--- src/rtl/arb_pkg.sv ---
// Shared defaults and grant encoding for the core instruction/data memory arbiter.
package arb_pkg;

  localparam int unsigned ARB_ADDR_W     = 32;
  localparam int unsigned ARB_DATA_W     = 32;
  localparam int unsigned ARB_MAX_CONSEC = 4;
  localparam int unsigned ARB_CNT_W      = 4;

  typedef enum logic [1:0] {
    GNT_NONE = 2'd0,
    GNT_IF   = 2'd1,
    GNT_D    = 2'd2
  } grant_t;

endpackage

--- src/rtl/arb_fair_cnt.sv ---
// Saturating count of consecutive data grants taken while a fetch is waiting.
module arb_fair_cnt
  import arb_pkg::*;
#(
  parameter int unsigned MAX_CONSEC = ARB_MAX_CONSEC
) (
  input  logic clk,
  input  logic rst,
  input  logic inc,
  input  logic clr,
  output logic at_max
);

  localparam logic [ARB_CNT_W-1:0] CNT_MAX = ARB_CNT_W'(MAX_CONSEC);

  logic [ARB_CNT_W-1:0] cnt;

  always_ff @(posedge clk or negedge rst) begin
    if (!rst) begin
      cnt <= '0;
    end else if (clr) begin
      cnt <= '0;
    end else if (inc && (cnt != CNT_MAX)) begin
      cnt <= cnt + ARB_CNT_W'(1);
    end
  end

  assign at_max = (cnt == CNT_MAX);

endmodule

--- src/rtl/core_mem_arbiter.sv ---
// Arbitrates instruction fetch and load/store requests onto one single-port memory,
// routing the one-cycle-later read data back to the port that won.
module core_mem_arbiter
  import arb_pkg::*;
#(
  parameter int unsigned ADDR_W     = ARB_ADDR_W,
  parameter int unsigned DATA_W     = ARB_DATA_W,
  parameter int unsigned MAX_CONSEC = ARB_MAX_CONSEC
) (
  input  logic              clk,
  input  logic              rst,
  input  logic              if_req_valid,
  output logic              if_req_ready,
  input  logic [ADDR_W-1:0] if_req_addr,
  output logic              if_rsp_valid,
  output logic [DATA_W-1:0] if_rsp_data,
  input  logic              d_req_valid,
  output logic              d_req_ready,
  input  logic              d_req_we,
  input  logic [ADDR_W-1:0] d_req_addr,
  input  logic [DATA_W-1:0] d_req_wdata,
  input  logic [3:0]        d_req_wstrb,
  output logic              d_rsp_valid,
  output logic [DATA_W-1:0] d_rsp_data,
  output logic              mem_en,
  output logic              mem_we,
  output logic [ADDR_W-1:0] mem_addr,
  output logic [DATA_W-1:0] mem_wdata,
  output logic [3:0]        mem_wstrb,
  input  logic              mem_ready,
  input  logic [DATA_W-1:0] mem_rdata
);

  grant_t gnt;
  logic   at_max;
  logic   cnt_inc;
  logic   cnt_clr;
  logic   rsp_pend;
  logic   rsp_sel;
  logic   rsp_we;

  // Gating with rst keeps ready/mem_en low for the whole reset window, not just after an edge.
  always_comb begin
    gnt = GNT_NONE;
    if (rst && mem_ready) begin
      if (d_req_valid && (!if_req_valid || !at_max)) begin
        gnt = GNT_D;
      end else if (if_req_valid) begin
        gnt = GNT_IF;
      end
    end
  end

  assign if_req_ready = (gnt == GNT_IF);
  assign d_req_ready  = (gnt == GNT_D);

  assign cnt_inc = (gnt == GNT_D) && if_req_valid;
  assign cnt_clr = (gnt == GNT_IF) || !if_req_valid;

  arb_fair_cnt #(
    .MAX_CONSEC(MAX_CONSEC)
  ) u_fair_cnt (
    .clk   (clk),
    .rst   (rst),
    .inc   (cnt_inc),
    .clr   (cnt_clr),
    .at_max(at_max)
  );

  always_comb begin
    mem_en    = 1'b0;
    mem_we    = 1'b0;
    mem_addr  = '0;
    mem_wdata = '0;
    mem_wstrb = '0;
    case (gnt)
      GNT_IF: begin
        mem_en   = 1'b1;
        mem_addr = {if_req_addr[ADDR_W-1:2], 2'b00};
      end
      GNT_D: begin
        mem_en    = 1'b1;
        mem_we    = d_req_we;
        mem_addr  = d_req_addr;
        mem_wdata = d_req_wdata;
        mem_wstrb = d_req_we ? d_req_wstrb : 4'b0000;
      end
      default: ;
    endcase
  end

  // rsp_we lets a store acknowledge with zero data instead of whatever mem_rdata shows.
  always_ff @(posedge clk or negedge rst) begin
    if (!rst) begin
      rsp_pend <= 1'b0;
      rsp_sel  <= 1'b0;
      rsp_we   <= 1'b0;
    end else begin
      rsp_pend <= (gnt != GNT_NONE);
      rsp_sel  <= (gnt == GNT_D);
      rsp_we   <= (gnt == GNT_D) && d_req_we;
    end
  end

  assign if_rsp_valid = rsp_pend && !rsp_sel;
  assign d_rsp_valid  = rsp_pend && rsp_sel;
  assign if_rsp_data  = if_rsp_valid ? mem_rdata : '0;
  assign d_rsp_data   = (d_rsp_valid && !rsp_we) ? mem_rdata : '0;

endmodule

--- config.mk ---
export PLATFORM = asap7
export DESIGN_NAME = core_mem_arbiter
export DESIGN_NICKNAME = d
export VERILOG_FILES = /design/src/rtl/arb_pkg.sv /design/src/rtl/arb_fair_cnt.sv /design/src/rtl/core_mem_arbiter.sv
export SDC_FILE = /design/constraint.sdc
export NUM_CORES = 1
export LEC_CHECK = 0
export ABC_CLOCK_PERIOD_IN_PS = 210
export BUFFER_PORTS_ARGS = -buffer_cell BUFx2_ASAP7_75t_R
export CORE_MARGIN = 1
export CORE_UTILIZATION = 33
export CORNER = BC
export CTS_CLUSTER_SIZE = 25
export DETAILED_ROUTE_END_ITERATION = 8
export HOLD_SLACK_MARGIN = 2.0
export PLACE_DENSITY = 0.8
export SYNTH_ARGS = -nofsm -noshare
export SYNTH_HDL_FRONTEND = slang
export SYNTH_SLANG_ARGS = --single-unit
--- constraint.sdc ---
# times in ps, capacitances in fF
create_clock -name clk -period 210 [get_ports clk]
set_input_delay 42 -clock clk [delete_from_list [all_inputs] [get_ports clk]]
set_output_delay 42 -clock clk [all_outputs]
set_load 2 [all_outputs]
==> metrics.md, run 1 <==
| Metric | Value |
|---|---|
| Outcome | `complete, but fails checks` |
| Failing checks | `negative setup slack` |
| TritonCTS buffer count | `3` |
| Synth top area share | `0.2940` |
| Antenna cells | `0` |
| Crit Reg-Reg Endpoint | `u_fair_cnt.cnt[1]` |
| R2r worst-path depth | `5` |
| Mapped Area | `29.76 um2` |
| Wl on M2 | `407 um` |
| Worst relative slew slack | `0.6598` |
| Final cycle utilization of the critical path | `1.215` |
| Layout Area Growth over Synthesis | `97.06%` |
| Post-Place Cells | `632` |
| Detailed Place HPWL | `1.009 mm` |
| Die Ht | `11.50 um` |
| Fill cells | `439` |
| DRC Markers | `0` |
| Biggest area consumer among synthesized cells | `AND3x1` |
| #FFs+latches synth | `7` |
| Initial Util | `0.3430` |
| Syn Area/Cell | `0.09919 um2` |
| GRT Resource Usage Total | `0.1154` |
| Critical path class | `reg2out` |
| Grt ovf | `0` |
| Drt first-iter violations | `112` |
| Floorplan row count | `34` |
| Routed Antenna Nets | `0` |
| Peak VDD IR | `2.469 mV` |
| Crit path time final | `255.2 ps` |
| Placer Congestion | `0.5937` |
| Total power | `0.3422 mW` |
| CTS tree | `built` |
| Pre-antenna DRT Iters | `3` |
| RSZ-0062 raised after global routing | `true` |
| Register clock-pin slew on the reported worst setup and hold paths | `12 ps` |
| I/O pin total | `276` |
| Routed M3 length | `602 um` |
| Final Hold Vio Count | `0` |
| Power Dens Cells | `5836 nW/um2` |
| Crit path buf inv count | `4` |
| Cell family with the largest share of critical-path delay | `buffers and inverters` |
| Maximum clock path buffer count | `2` |
| First-pass GRT wire length | `2.018 mm` |
| Final wirelength | `1.328 mm` |
| Sequential area share after synthesis | `0.08917` |
| Hold Crit Class | `in2async` |
| Critical Path AT | `213 ps` |
| CTS HTree Levels | `1` |
| Via count | `4124` |
| Die width | `11.50 um` |
| Critical path depth | `7` |
| Flop2flop setup slack | `38 ps` |
| Leak | `48.80 nW` |
| TritonCTS Sinks | `7` |
| Required @ worst endpoint | `168 ps` |
| Fin cells | `646` |
| Maxcap violations | `0` |
| Clock root cell | `BUFx2` |
| Count of input and output buffers | `273` |
| Startpoint class of the critical path | `flop` |
| Leading post-synthesis cells by cell area | `AND3x1 (29%), AOI21x1 (12%), OA21x2 (11%), NAND2x1 (9.1%), DFFASRHQNx1 (8.9%)` |
| F_max | `3918 MHz` |
| M4 WL | `185 um` |
| Core footprint | `86.75 um2` |
| Hold-fix buffers at CTS | `0` |
| Critical Path, Cell by Cell | `INVx1 > OR5x2 > BUFx6f > BUFx10 > AOI21x1 > OA21x2 > BUFx2` |
| Yosys synthesis warning count | `1` |
| Most common cell after layout, fill and taps aside | `BUFx2` |
| Vias/cell | `6.384` |
| Worst reg2reg startpoint | `u_fair_cnt.cnt[3]` |
| Cells after Synth | `300` |
| Worst setup EP type | `output port` |
| Min setup slack post-route | `-45.23 ps` |
| Slowest stage delay, CP | `44 ps` |
| Slew Limit Fails | `0` |
| Critical Path Fanout Max | `10` |
| Max Clock Skew | `2.070 ps` |
| Endpoints failing setup | `71` |
| Nets | `717` |
| Clock latency on the worst-skew pair | `28 ps` |
| Largest net degree at the start of global routing | `39` |
| Number of global-route vias before repair | `3998` |
| Share of layout cells above drive strength 1 | `0.6644` |
| Die area | `132.2 um2` |
| CP max stage cell | `DFFASRHQNx1` |
| Yosys cell types | `21` |
| Worst-margin pin slew | `108.9 ps` |
| Commonest cells after routing, fill and taps aside | `BUFx2 (222), AND3x1 (100), BUFx6f (48), AND2x4 (34)` |
| Drt wl/cell | `2.056 um` |
## stage by stage
stage | area, um2 | hold WS, ps | setup slack, ps | utilization | setup TNS, ps
5_1_grt | 58.64 | 19.52 | -49.36 | 0.6760 | -3034
6_report | 58.64 | 20.04 | -45.23 | 0.6760 | -2713
2_1_floorplan | 30.02 | 25.10 | 2.215 | - | 0
4_1_cts | 58.44 | 19.82 | -41.97 | 0.6736 | -2532
3_3_place_gp | 51.63 | 54.10 | -23.06 | 0.5951 | -1359
3_5_place_dp | 51.63 | 55.21 | -23.37 | 0.5951 | -1337
## power breakdown
group	switching, mW	total [mW]	internal (mW)
clock network	0.0198	0.0706	0.0508
registers	0.000799	0.0319	0.0311
logic	0.107	0.240	0.133
## kinds of logic (layout without fill, tap and decap cells)
| logic type | Yosys count | in the layout | synth area share |
|---|---|---|---|
| simple gates | 178 | 178 | 0.5478 |
| compound gates | 69 | 69 | 0.2504 |
| buf+inv | 45 | 317 | 0.1112 |
| flops | 7 | 7 | 0.08917 |
| other cells | 1 | 7 | 0.001470 |
## synthesized netlist by cell type (all sizes together)
cell type	instances
AND4	2
AO21	4
AND5	1
INV	7
BUF	38
AO32	1
NAND2	31
OR3	1
AND2	38
OA211	1
TIEHI	1
NOR2	3
DFFASRHQN	7
AND3	101
AOI21	30
OA21	33
OR5	1
## flip-flops by register name, indices dropped and copies added (netlist names)
name	cells
u_fair_cnt.cnt	4
rsp_sel	1
rsp_we	1
rsp_pend	1
## layer usage
layer	vias up	track usage	part of all wire
M2	1972	0.2259	0.31
M6	2	0	0
M7	-	0	0
M5	2	0.06708	0.10
M1	1586	-	-
M3	402	0.2202	0.45
M4	160	0.05649	0.14
## area by class of cell
class | instances | area, um2 | area share
inverters | 7 | 0.3062 | 0.005221
multi-input cells | 247 | 25.22 | 0.4301
flip-flops and latches | 7 | 2.654 | 0.04525
tie cells | 7 | 0.3062 | 0.005221
well taps | 68 | 1.983 | 0.03381
repair buffers | 306 | 27.72 | 0.4727
clock buffers | 4 | 0.4520 | 0.007708
## worst max-delay path by stage
stage | slack, ps | from | end
after global placement | -23 | if_req_valid | mem_addr[15]
after detailed placement | -23 | if_req_valid | mem_addr[21]
after floorplan | 2 | u_fair_cnt.cnt[0] | mem_wdata[10]
after global routing | -49 | u_fair_cnt.cnt[1] | mem_addr[15]
after CTS | -42 | u_fair_cnt.cnt[1] | mem_addr[21]
final | -45 | u_fair_cnt.cnt[0] | mem_addr[16]
## what timing repair did
action / CTS / global route
setup buffers: 2 / 1
gates cloned: 7 / 0
setup endpoints to repair: 71 / 71
pin swaps: 13 / 4
gates resized for setup: 164 / 2
Power figures use the tool's default switching activity.
==> inputs of run 2 (changes only) <==
Settings changed: CORE_UTILIZATION 33 to 27, PLACE_DENSITY 0.8 to 0.79, SYNTH_HIERARCHICAL set to 1, SYNTH_MINIMUM_KEEP_SIZE set to 0.
==> run 2 against run 1 <==
The flow still finishes with violations (negative setup slack). Global-route usage is 0.92 points lower. Register-to-register slack worse by 53 ps. Count of clock-buffer cells in the layout stayed put. Largest power group unchanged.
==> metrics.md, run 2 <==
| Metric | Value |
|---|---|
| Fin cells | `550` |
| Clock root cell | `BUFx2` |
| Nets | `627` |
| Sequential area share after synthesis | `0.1296` |
| Max Clock Skew | `1.485 ps` |
| Yosys cell types | `22` |
| Peak VDD IR | `1.502 mV` |
| Placer Congestion | `0.6566` |
| Via count | `3414` |
| Cell family with the largest share of critical-path delay | `compound AO/OA/AOI/OAI gates` |
| Die area | `114.6 um2` |
| CTS HTree Levels | `1` |
| Maximum clock path buffer count | `2` |
| Slew Limit Fails | `0` |
| M4 Track Usage GR | `0.08655` |
| Syn Area/Cell | `0.1013 um2` |
| Number of global-route vias before repair | `3366` |
| Comb power frac | `0.723` |
| #FFs+latches synth | `7` |
| TritonCTS Sinks | `7` |
| Power Dens Cells | `5781 nW/um2` |
| Worst relative slew slack | `0.8110` |
| Cells after Synth | `202` |
| Count leader, synth | `AND3x1` |
| Synth top area share | `0.3034` |
| Leak | `35.08 nW` |
| Biggest area consumer among synthesized cells | `AND3x1` |
| Critical Path, Cell by Cell | `INVx1 > AND3x1 > AND2x2 > OA211x2 > BUFx6f > AO32x1 > BUFx3` |
| Ys async rst share | `1.000` |
| GR Util M3 | `0.1874` |
| Top post-synthesis cells by count | `AND3x1 (71), AND2x2 (39), AO32x1 (30)` |
| Finished Core Util | `0.6454` |
| Failing checks | `negative setup slack` |
| Grt ovf | `0` |
| Critical Path AT | `207 ps` |
| Hold Crit Class | `in2async` |
| I/O pin total | `276` |
| Largest net degree at the start of global routing | `34` |
| Share of layout cells above drive strength 1 | `0.7357` |
| Maxcap violations | `0` |
| P_int | `0.1708 mW` |
| Clock Power Share | `0.160` |
| Startpoint class of the critical path | `flop` |
| Final wirelength | `1.111 mm` |
| Min Hold Slack | `21.53 ps` |
| Clock latency on the worst-skew pair | `28 ps` |
| Core footprint | `72.32 um2` |
| Drt wl/cell | `2.020 um` |
| Register clock-pin slew on the reported worst setup and hold paths | `11 ps` |
| Outcome | `complete, but fails checks` |
| Sequential share of power | `0.117` |
| GRT Resource Usage Total | `0.1063` |
| Vias/cell | `6.207` |
| Worst-margin pin slew | `60.48 ps` |
| Hold-fix buffers at CTS | `0` |
| Routed Antenna Nets | `0` |
| Switch Pwr | `0.09892 mW` |
| CTS tree | `built` |
| Floorplan row count | `31` |
| Most common cell after layout, fill and taps aside | `BUFx2` |
| DRC Markers | `0` |
| Slowest stage delay, CP | `43 ps` |
| Commonest cells after routing, fill and taps aside | `BUFx2 (205), BUFx3 (77), AND3x1 (70), AO32x1 (30), AND2x2 (30)` |
| Layout Area Growth over Synthesis | `128.0%` |
| TritonCTS buffer count | `3` |
| Antenna cells | `0` |
| Yosys synthesis warning count | `33` |
| Critical Path Fanout Max | `13` |
| Crit path time final | `249.2 ps` |
| CP max stage cell | `DFFASRHQNx1` |
| Layer with the highest usage | `M2` |
| Top_reg_cell synth | `DFFASRHQNx1` |
| Switching Share | `0.3666` |
| Required @ worst endpoint | `168 ps` |
| Reg with most FFs | `u_fair_cnt/cnt` |
| RSZ-0062 raised after global routing | `true` |
| Die Ht | `10.71 um` |
| Detailed Place HPWL | `912.5 um` |
| Post-Place Cells | `534` |
| Count of input and output buffers | `273` |
| Final cycle utilization of the critical path | `1.187` |
| Crit path buf inv count | `3` |
| Leading post-synthesis cells by cell area | `AND3x1 (30%), AO32x1 (17%), AND2x2 (17%), DFFASRHQNx1 (13%), BUFx2 (7.1%)` |
| Mapped Area | `20.47 um2` |
| Drt first-iter violations | `163` |
| Die width | `10.71 um` |
| Pre-antenna DRT Iters | `4` |
| Min setup slack post-route | `-39.23 ps` |
| First-pass GRT wire length | `1.574 mm` |
| M2 usage | `0.1891` |
| Worst setup EP type | `output port` |
| Final Hold Vio Count | `0` |
| F_max | `4012 MHz` |
| Initial Util | `0.2831` |
| Critical path class | `reg2out` |
| Endpoints failing setup | `75` |
| Max FFs per register | `4` |
[run 2: cell types whose count changed after synthesis, sizes merged, moves of 2 or more]
cell,delta
OA21,-31
NAND2,-30
AOI21,-30
AO21,-4
AND2,+2
BUF,-12
INV,+2
AO32,+29
OR2,+4
AND3,-30
NOR2,-2
OAI21,+2
[run 2: area by class of cell]
class | count | area [um2]
clock buffers | 4 | 0.2916
fillers | 429 | 25.65
inverters | 9 | 0.4228
multi-input cells | 159 | 16.10
flip-flops and latches | 7 | 2.654
well taps | 62 | 1.808
tie cells | 7 | 0.3062
repair buffers | 302 | 25.09
[run 2: what timing repair did]
action / in CTS / in global routing
pin swaps: 12 / 32
gates resized for setup: 87 / 36
setup buffers: 3 / 0
gates cloned: 3 / 6
setup endpoints to repair: 72 / 76
[run 2: power by group through the flow]
| stage | Sequential (mW) | Combinational, mW | Clock, mW |
|---|---|---|---|
| 3_5_place_dp | 0.0321 | 0.171 | 0 |
| 4_1_cts | 0.0315 | 0.186 | 0.0439 |
| 2_1_floorplan | 0.0324 | 0.0741 | 0 |
| 5_1_grt | 0.0315 | 0.202 | 0.0459 |
| 6_report | 0.0315 | 0.195 | 0.0432 |
| 3_3_place_gp | 0.0321 | 0.169 | 0 |
[run 2: path summary, 6_finish.rpt]
kind	startpoint	to	slack [ps]	depth (start not counted)
min in group clk	d_req_we	rsp_we	33	2
worst max register to register	u_fair_cnt/cnt[2]	u_fair_cnt/cnt[2]	-14	10
max in group asynchronous	rst	rsp_sel	175	2
worst min-delay path	rst	u_fair_cnt/cnt[0]	22	2
worst min register to register	u_fair_cnt/cnt[0]	u_fair_cnt/cnt[0]	63	3
worst max-delay path	u_fair_cnt/cnt[2]	mem_addr[2]	-39	7
[run 2: kinds of logic after synthesis]
kind of cell	count (synthesis)	share of synthesized area
simple gates	122	0.5328
flops	7	0.1296
compound gates	36	0.2087
buf+inv	35	0.1246
other cells	2	0.004274
[run 2: stage by stage]
stage	area (um2)	power, mW	setup TNS (ps)	setup slack, ps
3_3_place_gp	42.41	0.2015	-376.0	-7.377
2_1_floorplan	21.00	0.1064	-0.4770	-0.4770
4_1_cts	44.88	0.2611	-2483	-36.55
3_5_place_dp	42.41	0.2033	-495.0	-9.211
5_1_grt	46.67	0.2793	-3051	-44.55
6_report	46.67	0.2698	-2631	-39.23
[run 2: per-layer routing]
metal,wire length [um],up-vias,part of all wire
M1,-,1312,-
M2,312,1586,0.28
M3,459,387,0.41
M4,227,129,0.20
M5,111,0,0.10
M6,0,0,0
M7,0,-,0
==> inputs of run 3 (changes only) <==
Settings changed: CORE_ASPECT_RATIO set to 1.4.
==> run 3 against run 2 <==
The run still ends with negative setup slack unresolved. Flip-flop and latch count is the same. Register-to-register slack got worse by 7 ps. First-iteration DRC count decreased by 75%.
==> metrics.md, run 3 (synthesis gave the netlist of run 2 again) <==
| Metric | Value |
|---|---|
| Count of input and output buffers | `273` |
| Worst-margin pin slew | `66.25 ps` |
| CTS HTree Levels | `1` |
| Fin cells | `557` |
| Hold Crit Class | `in2async` |
| DRC Markers | `0` |
| F_max | `3996 MHz` |
| Setup TNS | `-2645 ps` |
| DP Area | `42.70 um2` |
| Routed Antenna Nets | `0` |
| Clock root cell | `BUFx2` |
| RSZ-0062 raised after global routing | `true` |
| Floorplan row count | `37` |
| Commonest cells after routing, fill and taps aside | `BUFx2 (216), AND3x1 (70), BUFx3 (59), AO32x1 (30), BUFx6f (23)` |
| Finished Core Util | `0.6460` |
| Power Dens Cells | `5684 nW/um2` |
| Failing checks | `negative setup slack` |
| Maximum clock path buffer count | `2` |
| TritonCTS Sinks | `7` |
| Drt wl/cell | `2.016 um` |
| Critical Path AT | `208 ps` |
| Fill cells | `369` |
| Final wirelength | `1.123 mm` |
| Min Hold Slack | `21.90 ps` |
| Drt first-iter violations | `41` |
| Die Ht | `12.30 um` |
| CTS tree | `built` |
| Finished Cell Area | `47.05 um2` |
| GRT Resource Usage Total | `0.1086` |
| Critical Path Fanout Max | `7` |
| Core footprint | `72.83 um2` |
| Maxcap violations | `0` |
| Crit path time final | `250.3 ps` |
| Final Hold Vio Count | `0` |
| Worst relative slew slack | `0.7930` |
| TritonCTS buffer count | `3` |
| Outcome | `complete, but fails checks` |
| Most common cell after layout, fill and taps aside | `BUFx2` |
| Pre-antenna DRT Iters | `4` |
| Initial Util | `0.2811` |
| Grt ovf | `0` |
| Post-Place Cells | `546` |
| Dpl ws | `-18.89 ps` |
| Clock latency on the worst-skew pair | `28 ps` |
| Endpoints failing setup | `76` |
| First-pass GRT wire length | `1.627 mm` |
| Required @ worst endpoint | `168 ps` |
| Nets | `622` |
| Peak VDD IR | `1.584 mV` |
| Reg with most FFs | `u_fair_cnt/cnt` |
| Via count | `3436` |
| Die area | `115.1 um2` |
| Min setup slack post-route | `-40.27 ps` |
| Startpoint class of the critical path | `flop` |
| Register clock-pin slew on the reported worst setup and hold paths | `11 ps` |
| Vias/cell | `6.169` |
| Final cycle utilization of the critical path | `1.192` |
| Largest net degree at the start of global routing | `34` |
| Slew Limit Fails | `0` |
| Placer Congestion | `0.6001` |
| Layout Area Growth over Synthesis | `129.8%` |
| Max FFs per register | `4` |
| Die width | `9.358 um` |
| Number of global-route vias before repair | `3413` |
| Antenna cells | `0` |
| Critical path class | `reg2out` |
| Leak | `35.58 nW` |
| Total power | `0.2674 mW` |
| Share of layout cells above drive strength 1 | `0.7308` |
| Detailed Place HPWL | `902.7 um` |
| I/O pin total | `276` |
| Worst setup EP type | `output port` |
| Hold-fix buffers at CTS | `0` |
| Max Clock Skew | `1.570 ps` |
[run 3: power by group]
group / total (mW) / internal (mW) / switching (mW) / leakage [nW]
Clock: 0.0433 / 0.0250 / 0.0183 / 0.174
Combinational: 0.193 / 0.112 / 0.0806 / 34.7
Sequential: 0.0315 / 0.0308 / 0.000707 / 0.713
Total: 0.267 / 0.168 / 0.0995 / 35.6
[run 3: worst paths after layout]
check | start | end | slack (ps) | cells past startpoint
hold / removal | rst | u_fair_cnt/cnt[3] | 22 | 2
hold reg to reg | u_fair_cnt/cnt[0] | u_fair_cnt/cnt[0] | 62 | 3
max in group asynchronous | rst | rsp_we | 175 | 2
min in group clk | d_req_we | rsp_we | 46 | 3
setup reg to reg | u_fair_cnt/cnt[2] | u_fair_cnt/cnt[2] | -22 | 11
setup / recovery | u_fair_cnt/cnt[2] | mem_wdata[4] | -40 | 8
[run 3: critical path, cell delays in order (launching register included)]
cell and delay (ps):
DFFASRHQNx1 42, INVx1 11, AND3x1 21, AND2x2 19, NAND2x2 9, AND3x4 27
BUFx6f 19, AND2x4 16, BUFx6f 11
[run 3: layout make-up]
type	count	area [um2]	area share
tie cells	7	0.3062	0.006508
inverters	9	0.4374	0.009297
repair buffers	297	24.61	0.5231
flip-flops and latches	7	2.654	0.05640
multi-input cells	159	16.59	0.3526
well taps	74	2.158	0.04586
clock buffers	4	0.2916	0.006198
[run 3: repair_timing]
item	in CTS	in global routing
endpoints found under the setup margin	74	76
pin swaps	11	7
gates resized for setup	105	21
setup buffers	2	2
cloned	4	0
[run 3: routing by layer]
| layer | routed length [um] | track usage | vias up |
|---|---|---|---|
| M6 | 0 | 0 | 0 |
| M2 | 333 | 0.1913 | 1641 |
| M7 | 0 | 0 | - |
| M5 | 98 | 0.05666 | 0 |
| M3 | 476 | 0.2034 | 377 |
| M4 | 215 | 0.08767 | 116 |
| M1 | - | - | 1302 |
